$ cat src/rtl/alu_seq_slice.sv
// Multi-cycle ALU: ADD/SUB/AND/OR over WIDTH bits, SLICE bits per clock through a registered carry.
// Define ALU_SEQ_FLAGS_EN to build the zero/ovf flag logic; otherwise both flags are tied low.
module alu_seq_slice #(
  parameter int WIDTH = 64,
  parameter int SLICE = 16
) (
  input  logic             clk,
  input  logic             rst,
  input  logic             in_valid,
  output logic             in_ready,
  input  logic [WIDTH-1:0] a,
  input  logic [WIDTH-1:0] b,
  input  logic             cin,
  input  logic [1:0]       op,
  output logic             out_valid,
  input  logic             out_ready,
  output logic [WIDTH-1:0] s,
  output logic             cout,
  output logic             zero,
  output logic             ovf
);

  localparam int NSL = WIDTH / SLICE;
  localparam int IW  = (NSL > 1) ? $clog2(NSL) : 1;
  localparam logic [IW-1:0] LAST_IDX = IW'(NSL - 1);

  typedef enum logic [1:0] {IDLE, RUN, DONE} state_t;
  typedef enum logic [1:0] {OP_ADD = 2'b00, OP_SUB = 2'b01, OP_AND = 2'b10, OP_OR = 2'b11} op_t;

  state_t           state;
  op_t              op_q;
  logic [WIDTH-1:0] a_q, b_q, res_q, res_next;
  logic             carry_q;
  logic [IW-1:0]    idx;

  int               base;
  logic [SLICE-1:0] a_sl, b_sl, slice_val;
  logic [SLICE:0]   sum;
  logic             arith, carry_out, last;

  // One slice of the datapath, selected by the slice index.
  // NOTE: combinational logic uses blocking '=' with a default for every output first, so no latch is inferred.
  always_comb begin
    arith     = (op_q == OP_ADD) || (op_q == OP_SUB);
    base      = int'(idx) * SLICE;
    a_sl      = a_q[base +: SLICE];
    b_sl      = b_q[base +: SLICE];
    if (op_q == OP_SUB) b_sl = ~b_sl;
    sum       = {1'b0, a_sl} + {1'b0, b_sl} + (SLICE+1)'(carry_q);
    case (op_q)
      OP_AND:  slice_val = a_sl & b_sl;
      OP_OR:   slice_val = a_sl | b_sl;
      default: slice_val = sum[SLICE-1:0];
    endcase
    carry_out = arith & sum[SLICE];
    last      = (idx == LAST_IDX);
    res_next  = res_q;
    res_next[base +: SLICE] = slice_val;
  end

  // Control and visible outputs; outputs only change on DONE entry so the consumer sees a whole result.
  // NOTE: sequential state uses non-blocking '<=' so every register samples pre-edge values.
  always_ff @(posedge clk or posedge rst) begin
    if (rst) begin
      state     <= IDLE;
      in_ready  <= 1'b1;
      out_valid <= 1'b0;
      s         <= '0;
      cout      <= 1'b0;
      carry_q   <= 1'b0;
      idx       <= '0;
    end else begin
      case (state)
        IDLE: begin
          if (in_valid && in_ready) begin
            carry_q  <= cin;
            idx      <= '0;
            in_ready <= 1'b0;
            state    <= RUN;
          end
        end
        RUN: begin
          carry_q <= carry_out;
          idx     <= idx + IW'(1);
          if (last) begin
            state     <= DONE;
            out_valid <= 1'b1;
            s         <= res_next;
            cout      <= carry_out;
          end
        end
        DONE: begin
          if (out_ready) begin
            state     <= IDLE;
            out_valid <= 1'b0;
            in_ready  <= 1'b1;
          end
        end
        default: state <= IDLE;
      endcase
    end
  end

  // NOTE: operand and partial-result registers are not reset; each bit is written before it is used.
  always_ff @(posedge clk) begin
    if (state == IDLE && in_valid && in_ready) begin
      a_q  <= a;
      b_q  <= b;
      op_q <= op_t'(op);
    end
    if (state == RUN) res_q <= res_next;
  end

`ifdef ALU_SEQ_FLAGS_EN
  // Carry into the MSB is recovered as a^b^sum at that bit, so ovf needs no extra adder tap.
  always_ff @(posedge clk or posedge rst) begin
    if (rst) begin
      zero <= 1'b0;
      ovf  <= 1'b0;
    end else if (state == RUN && last) begin
      zero <= (res_next == '0);
      ovf  <= arith & (a_sl[SLICE-1] ^ b_sl[SLICE-1] ^ slice_val[SLICE-1] ^ carry_out);
    end
  end
`else
  assign zero = 1'b0;
  assign ovf  = 1'b0;
`endif

endmodule
$ cat config.mk
export PLATFORM = ihp-sg13g2
export DESIGN_NAME = alu_seq_slice
export DESIGN_NICKNAME = d
export VERILOG_FILES = /design/src/rtl/alu_seq_slice.sv
export SDC_FILE = /design/constraint.sdc
export NUM_CORES = 1
export LEC_CHECK = 0
export BUFFER_PORTS_ARGS = -buffer_cell sg13g2_buf_2
export CORE_ASPECT_RATIO = 1.4
export CORE_MARGIN = 35
export CORE_UTILIZATION = 35
export CTS_CLUSTER_SIZE = 6
export DETAILED_ROUTE_END_ITERATION = 6
export HOLD_SLACK_MARGIN = 0.15
export PLACE_DENSITY = 0.65
export SLEW_MARGIN = 10
export SYNTH_ARGS = -nofsm -noshare
export SYNTH_HDL_FRONTEND = slang
export SYNTH_SLANG_ARGS = --single-unit
$ cat constraint.sdc
create_clock -name clk -period 2.1 [get_ports clk]
set_input_delay 0.21 -clock clk [delete_from_list [all_inputs] [get_ports clk]]
set_output_delay 0.21 -clock clk [all_outputs]
set_load 0.005 [all_outputs]
==> results.tsv, run 1 <==
metric	value	unit
gr-usage-metal3	0.106	
die_y	373	um
worst_slew_pin_slew	0.459	ns
cts.sinks	250	
netlist_area	0.0229	mm^2
yosys_warnings	1	
crit_type	reg2reg	
finalHoldViolations	0	
n_fill_cell	3435	
timing.rr.end	res_q[26]	
htreeDepth	3	
multi_input_area	0.00964	mm^2
critPathArrivalTime	2.62	ns
yosysTopAreaCellShare	0.535	
r2r_cells	17	
die-area	0.107	mm^2
fin_worst_skew	0.00893	ns
synth_seq_area_share	0.535	
top_usage_layer	Metal2	
start_util	0.355	
crit_path_cell_trace	buf_8, mux4_1, buf_1, nor2_1, a221oi_1, a221oi_1, buf_2, nor3_2, a221oi_1, buf_2, buf_2, or3_1, and3_1, nor4_2, o21ai_1, buf_2, o21ai_1	
violations	negative setup slack	
start_kind	flip-flop	
seq_area	0.0122	mm^2
syn_inst	1110	
grt_pass1_vias	10900	
layoutNonFillerInstCount	1881	
holdCritPathClass	in2reg	
reg2reg_from	idx[0]	
cts_tree	built	
avgViaCountPerCell	5.58	
drive_gt1_frac	0.184	
crit_family	simple AND/OR/NAND/NOR gates	
drc	0	
drt-total-wl	55600	um
grt_max_degree	9	
synth_area_leaders	dfrbpq_1, mux2_1, mux4_1, o21ai_1, nand2_1	
cts_buffer_depth	3	
yosysTopAreaCell	dfrbpq_1	
post-dp-hpwl	42100	um
routedWlPerCell	29.6	um
std_cell_rows	79	
setup_viol	58	
r2r_setup_slack	-0.39	ns
rsz0062_at_grt	yes	
gp_congestion	0.538	
grt_usage	0.0671	
vias	10500	
clk_pin_slew	0.02	ns
slew-limit-headroom	0.817	
num_tap_cells	0	
overflow	0	
slew_violations	0	
avgSynthCellArea	20.6	um^2
outcome	finished, violations left	
worstPathRequired	2.24	ns
placed_cells_incl_taps	1648	
cp.depth	17	
first_pass_iters	5	
fp.coreArea	0.0645	mm^2
grt_pass1_wl	81600	um
synth.distinct_cells	36	
drtAntennaViolNets	0	
path_max_fanout	8	
end_kind	flip-flop	
cpPeakStageDelay	0.27	ns
finalWorstSetupSlack	-0.386	ns
min_period	2.49	ns
path_common_cell	buf_2	
area_growth	42.1	%
cts_root_buf	buf_16	
fmax	0.402	GHz
clk_latency	0.27	ns
numCtsBuffers	51	
ios	204	
period_share	1.18	
crit_path_end	res_q[26]	
max_cap_viol_count	0	
grtUsagemetal2	0.167	
antenna_found_initial	0	
ys_seq_elements	250	
num_antenna_cells	0	
use_metal4	0.000917	
crit_path_start	idx[0]	
critical_path.slowest_cell	mux4_1	
port_buffers	201	
worst-path-buf-inv	6	
first_iter_violations	522	
drv_fanout	0	
nNetsFinal	2011	
die_w	286	um
## how the worst min path moves through the flow
stage | cells after the start | end | from | slack (ns)
2_1_floorplan | 2 | res_q[22] | res_q[22] | 0.26
3_3_place_gp | 2 | res_q[25] | res_q[25] | 0.27
3_5_place_dp | 2 | res_q[19] | res_q[19] | 0.28
4_1_cts | 4 | carry_q | cin | 0.22
5_1_grt | 4 | carry_q | cin | 0.24
6_report | 4 | carry_q | cin | 0.26
## stage by stage
| step | utilization | setup TNS [ns] | setup WS, ns | cell area (um^2) | hold WS [ns] |
|---|---|---|---|---|---|
| 2_1_floorplan | - | -1.29 | -0.0867 | 24300 | 0.263 |
| 3_3_place_gp | 0.424 | -10.38 | -0.302 | 27400 | 0.272 |
| 3_5_place_dp | 0.424 | -13.95 | -0.401 | 27400 | 0.276 |
| 4_1_cts | 0.502 | -11.34 | -0.295 | 32400 | 0.218 |
| 5_1_grt | 0.505 | -25.93 | -0.527 | 32600 | 0.240 |
| 6_report | 0.505 | -17.59 | -0.386 | 32600 | 0.257 |
## cell families (layout without fill, tap and decap cells)
group / count (synthesis) / count (layout) / synth area share
AOI/OAI and AO/OA: 177 / 177 / 0.0781
muxes: 240 / 240 / 0.218
xor gates and xnor gates: 24 / 24 / 0.0152
and+or+nand+nor: 277 / 277 / 0.105
buffers and inverters: 140 / 733 / 0.0487
DFF: 250 / 250 / 0.535
other: 2 / 180 / 0.000634
## per-layer routing
metal	routed length, um	vias to the layer above
Metal3	24600	284
Metal1	-	5523
Metal2	29200	4694
Metal4	1800	0
Metal5	0	-
## cells in the mapped netlist (all sizes together)
| cell | instances |
|---|---|
| nand4 | 10 |
| or3 | 4 |
| o21ai | 88 |
| nor2b | 7 |
| nor2 | 44 |
| dfrbpq | 250 |
| mux2 | 208 |
| tiehi | 1 |
| nand3b | 3 |
| or4 | 1 |
| nand3 | 23 |
| xnor2 | 22 |
| xor2 | 2 |
| a221oi | 19 |
| or2 | 10 |
| a21o | 14 |
| nand2 | 95 |
| a22oi | 17 |
| buf | 104 |
| tielo | 1 |
| nor3 | 25 |
| nand2b | 15 |
| mux4 | 32 |
| and2 | 23 |
| inv | 36 |
| a21oi | 39 |
| and3 | 9 |
| nor4 | 5 |
| and4 | 3 |
## worst reg2reg max path: cells and delay by family, from the launching register on
| family | cells | stage delay (ns) |
|---|---|---|
| AND/OR/NAND/NOR | 5 | 0.64 |
| buffers and inverters | 6 | 0.63 |
| AO/OA/AOI/OAI | 5 | 0.59 |
| multiplexers | 1 | 0.28 |
| flip-flops | 1 | 0.19 |
## state kept, by name, summed over array words and instances, names as in the netlist
name	cells
op_q	2
b_q	64
out_valid	1
res_q	48
a_q	64
idx	2
carry_q	1
in_ready	1
s	64
cout	1
state	2
## cells in the final DEF, fill, tap and decap left out, drive strengths merged
master / netlist / layout
or3: 4 / 4
tiehi: 1 / 178
xor2: 2 / 2
a22oi: 17 / 17
a221oi: 19 / 19
and4: 3 / 3
nor2: 44 / 44
or4: 1 / 1
a21o: 14 / 14
nand3: 23 / 23
dlygate4sd3: 0 / 132
or2: 10 / 10
and3: 9 / 9
nor4: 5 / 5
nand2: 95 / 95
mux4: 32 / 32
nor3: 25 / 25
inv: 36 / 37
nand3b: 3 / 3
and2: 23 / 23
o21ai: 88 / 88
dfrbpq: 250 / 250
xnor2: 22 / 22
mux2: 208 / 208
nand4: 10 / 10
a21oi: 39 / 39
tielo: 1 / 2
nand2b: 15 / 15
buf: 104 / 564
nor2b: 7 / 7
## layout make-up
cell class / count / area share
flip-flops and latches: 250 / 0.376
multi-input cells: 718 / 0.296
repair buffers: 639 / 0.202
clock buffers: 57 / 0.0794
tie cells: 180 / 0.0401
inverters: 36 / 0.00602
clock inverters: 1 / 0.000223
## repair_timing
| item | in CTS | in global routing |
|---|---|---|
| setup endpoints to repair | 50 | 58 |
| hold buffers | 132 | 0 |
| setup buffers | 27 | 16 |
| resized for setup | 20 | 9 |
| pin swaps | 23 | 21 |
| hold endpoints to repair | 132 | 0 |
Power of run 1 is not shown: default switching activity piles up to over one toggle a cycle in this logic, so the estimate is an artifact.
==> inputs of run 2 (changes only) <==
- PLACE_DENSITY: 0.65 -> default
- PLACE_DENSITY_LB_ADDON: default -> 0.3
- clock period: 2.1 -> 3 ns (I/O delays scaled with it)
==> run 2 against run 1 <==
Against the previous run:
- the run now ends clean
- register-to-register slack gained 0.59 ns
- wire length shrank 10%
- setup slack gained 0.59 ns
- critical path depth shrank 3
- die area is the same
- worst hold slack lost 0.052 ns
- clock skew shrank 0.0011 ns
- non-clock buffer count shrank 321
- global-route usage shrank 0.68 points
- via count shrank 14%
==> results.tsv, run 2 (same netlist as run 1, synthesis figures left out) <==
metric	value	unit	change
outcome	completed		
std_cell_rows	79		unchanged
nNetsFinal	1690		-16%
fin_worst_skew	0.00782	ns	-0.00111 ns
drtAntennaViolNets	0		unchanged
drc	0		unchanged
max_cap_viol_count	0		unchanged
final_common_cell	dfrbpq_1		
setup_viol	0		-100%
rsz0062_at_grt	no		
placed_cells_incl_taps	1499		-9.0%
finalHoldViolations	0		unchanged
top_regs	a_q x64, b_q x64, s x64		
cts_root_buf	buf_16		
layoutNonFillerInstCount	1560		-17%
min_period	2.80	ns	+0.315 ns
grt_pass1_wl	72100	um	-12%
ios	204		unchanged
cts.sinks	250		unchanged
grt_pass1_vias	9625		-12%
tns	0	ns	+17.59 ns
n_fill_cell	3793		+10%
first_pass_iters	4		-1
start_kind	flip-flop		
die_y	373	um	unchanged
critPathArrivalTime	2.93	ns	+0.31 ns
holdCritPathClass	in2reg		
num_tap_cells	0		unchanged
drt-total-wl	49800	um	-10%
die_w	286	um	unchanged
fp.coreArea	0.0645	mm^2	unchanged
worstPathRequired	3.13	ns	+0.89 ns
die-area	0.107	mm^2	unchanged
area_growth	25.1	%	
end_kind	flip-flop		
vias	9025		-14%
clk_latency	0.27	ns	about the same
antenna_found_initial	0		unchanged
port_buffers	201		unchanged
numCtsBuffers	51		unchanged
path_max_fanout	8		unchanged
crit_type	reg2reg		
post-dp-hpwl	40400	um	-4.2%
cts_tree	built		
num_antenna_cells	0		unchanged
avgViaCountPerCell	5.79		+3.6%
slew-limit-headroom	0.682		-0.135
first_iter_violations	315		-40%
worst_slew_pin_slew	0.796	ns	+0.337 ns
slew_violations	0		unchanged
routedWlPerCell	31.9	um	+7.9%
cts_buffer_depth	3		unchanged
drv_fanout	0		unchanged
finalWorstSetupSlack	0.199	ns	+0.585 ns
htreeDepth	3		unchanged
grt_max_degree	9		unchanged
drive_gt1_frac	0.179		-0.00510
gp_congestion	0.546		+1.6%
period_share	0.934		-0.250
overflow	0		unchanged
start_util	0.355		unchanged
dp_slack	0.153	ns	+0.554 ns
fmax	0.357	GHz	-11%
final_cell_mix	dfrbpq_1, buf_2, mux2_1		
clk_pin_slew	0.02	ns	about the same
grt_usage	0.0603		-0.00679
post-route-util	0.444		-0.0604
-- run 2: cell count changes in the layout (fill, tap and decap cells not counted), sizes merged --
cell,delta
dlygate4sd3,-131
buf,-190
-- run 2: final cells by class --
cell class                      instances  area, um^2  area share
Tie cell                              180        1310      0.0456
Timing Repair Buffer                  318        2790      0.0972
Sequential cell                       250       12200       0.427
Inverter                               36         196     0.00684
Clock inverter                          1        7.26    0.000253
Clock buffer                           57        2590      0.0902
Multi-Input combinational cell        718        9530       0.333
-- run 2: path summary, 6_finish.rpt --
kind                        start  slack (ns)  cells after the start   endpoint
setup / recovery           idx[0]        0.20                     14  res_q[26]
hold / removal              op[1]        0.20                      3    op_q[1]
setup reg to reg           idx[0]        0.20                     14  res_q[26]
hold reg to reg             s[45]        0.28                      2      s[45]
max in group asynchronous     rst        1.86                      5     idx[0]
min in group asynchronous     rst        0.36                      2      s[27]
-- run 2: per-layer routing --
metal	track usage	share of wire	up-vias	wire length (um)
Metal5	0	0.00012	-	6
Metal4	0.000997	0.019	2	952
Metal3	0.107	0.49	155	24600
Metal2	0.136	0.49	3992	24300
Metal1	-	-	4876	-
-- run 2: through the flow --
stage                     hold slack, ns  area (um^2)
after global placement             0.272        26000
after CTS                          0.154        28600
after global routing               0.151        28700
after floorplan                    0.263        24200
after detailed placement           0.277        26000
final                              0.204        28700
-- run 2: critical path, stage by stage, from the launching register on --
cell      delay (ns)
dfrbpq_1        0.19
buf_4           0.16
buf_2           0.16
mux4_1          0.32
nand2_1         0.09
nand3_1         0.13
a221oi_1        0.26
nor3_2          0.13
a221oi_1        0.19
buf_1           0.21
or3_1           0.17
nand4_1         0.12
and3_1          0.12
o21ai_1         0.27
o21ai_1         0.14
-- run 2: what timing repair did --
item	in CTS	in global routing
hold buffers	0	1
resized for setup	0	1
setup buffers	0	2
setup endpoints to repair	0	15
endpoints found under the hold margin	0	1
Power of run 2 is left out for the same reason.
==> inputs of run 3 (changes only) <==
- CORE_ASPECT_RATIO: 1.4 -> default
==> run 3 against run 2 <==
Against the previous run:
- register-to-register slack gained 0.06 ns
- first-iteration DRC count grew 19%
- sequential share of layout area shrank 2.0 points
- largest cell class unchanged
- critical endpoint is now res_q[25]
==> results.tsv, run 3 (same netlist as run 1, synthesis figures left out) <==
metric	value	unit	change
outcome	completed		
tns	0	ns	unchanged
crit_path_start	idx[0]		
fmax	0.364	GHz	+2.1%
vias	9340		+3.5%
num_antenna_cells	0		unchanged
drv_fanout	0		unchanged
cts_tree	built		
slew_violations	0		unchanged
slew-limit-headroom	0.796		+0.114
final_common_cell	dfrbpq_1		
timing.rr.end	res_q[25]		
fin_worst_skew	0.0135	ns	+0.00564 ns
finalHoldViolations	0		unchanged
area_growth	31.1	%	
routedWlPerCell	31.8	um	-0.43%
top_regs	a_q x64, b_q x64, s x64		
cts.sinks	250		unchanged
drive_gt1_frac	0.166		-0.0131
overflow	0		unchanged
antenna_found_initial	0		unchanged
numCtsBuffers	51		unchanged
clk_pin_slew	0.02	ns	about the same
path_max_fanout	8		unchanged
rsz0062_at_grt	no		
seq_area	0.0122	mm^2	unchanged
worst_slew_pin_slew	0.510	ns	-0.286 ns
r2r_cells	13		-1
n_fill_cell	3581		-5.6%
setup_viol	0		unchanged
avgViaCountPerCell	5.63		-2.7%
clk_latency	0.32	ns	+0.05 ns
fp.coreArea	0.0637	mm^2	-1.2%
multi_input_area	0.00953	mm^2	unchanged
grt_pass1_wl	76300	um	+5.9%
critPathArrivalTime	2.92	ns	about the same
layoutNonFillerInstCount	1659		+6.3%
end_kind	flip-flop		
die_y	326	um	-13%
holdCritPathClass	in2reg		
num_tap_cells	0		unchanged
drt-total-wl	52700	um	+5.9%
min_period	2.74	ns	-0.0578 ns
holdPathStages	2		-1
start_util	0.360		+0.00443
drtAntennaViolNets	0		unchanged
gp_congestion	0.549		+0.38%
routed-wl-metal3	26400	um	+7.6%
nNetsFinal	1789		+5.9%
dp_slack	0.0586	ns	-0.0940 ns
r2r_setup_slack	0.26	ns	+0.06 ns
die-area	0.106	mm^2	-0.48%
final_cell_mix	dfrbpq_1, buf_2, mux2_1		
finalWorstSetupSlack	0.256	ns	+0.0578 ns
grt_max_degree	9		unchanged
first_iter_violations	374		+19%
grt_usage	0.0627		+0.00242
first_pass_iters	4		unchanged
htreeDepth	3		unchanged
std_cell_rows	66		-16%
crit_path_end	res_q[25]		
crit_type	reg2reg		
start_kind	flip-flop		
post-dp-hpwl	41600	um	+3.1%
period_share	0.915		-0.0193
cts_root_buf	buf_8		
worstPathRequired	3.17	ns	+0.04 ns
placed_cells_incl_taps	1492		-0.47%
reg2reg_from	idx[0]		
cts_buffer_depth	3		unchanged
die_w	326	um	+14%
drc	0		unchanged
grt_pass1_vias	10000		+4.2%
port_buffers	201		unchanged
max_cap_viol_count	0		unchanged
post-route-util	0.472		+0.0272
wl_metal2	25700	um	+5.7%
ios	204		unchanged
wl_metal4	640	um	-33%
## run 3: changes by cell type in the layout (fill, tap and decap cells not counted), sizes merged
cell / delta
buf: +1
dlygate4sd3: +98
## run 3: per-stage QoR
step	hold slack [ns]	instance area, um^2
3_5_place_dp	0.277	25900
2_1_floorplan	0.263	24200
6_report	0.182	30000
5_1_grt	0.151	30000
4_1_cts	0.150	29800
3_3_place_gp	0.272	25900
## run 3: final cells by class
cell class | instances | area share
clock buffers | 57 | 0.0795
clock inverters | 1 | 0.000242
inverters | 36 | 0.00652
multi-input cells | 718 | 0.317
flip-flops and latches | 250 | 0.408
tie cells | 180 | 0.0435
repair buffers | 417 | 0.145
## run 3: worst min path at each step
| stage | start | end | slack [ns] |
|---|---|---|---|
| after floorplan | res_q[22] | res_q[22] | 0.26 |
| after global placement | s[45] | s[45] | 0.27 |
| after detailed placement | s[45] | s[45] | 0.28 |
| after CTS | b[34] | b_q[34] | 0.15 |
| after global routing | a[3] | a_q[3] | 0.15 |
| final | a[32] | a_q[32] | 0.18 |
## run 3: what timing repair did
action                     4_1_cts  5_1_grt
hold endpoints to repair        90        9
setup endpoints to repair        0       18
resized for setup                0        1
setup buffers                    0       10
hold buffers                    90        9
## run 3: critical path, stage by stage, from the launching register on
cell and delay [ns]:
dfrbpq_1 0.27, buf_1 0.20, mux4_1 0.38, nand2_1 0.08, nand3_1 0.12, a221oi_1 0.24, or4_1 0.18, a221oi_1 0.10
nor3_1 0.35, mux2_1 0.24, nor2_1 0.07, nand4_1 0.10, buf_1 0.17, o21ai_1 0.11
## run 3: routing by layer
layer	up-vias	part of all wire	global-route usage
Metal2	4155	0.49	0.138
Metal1	5071	-	-
Metal5	-	0	0
Metal3	112	0.50	0.114
Metal4	2	0.012	0
Power of run 3 is left out for the same reason.
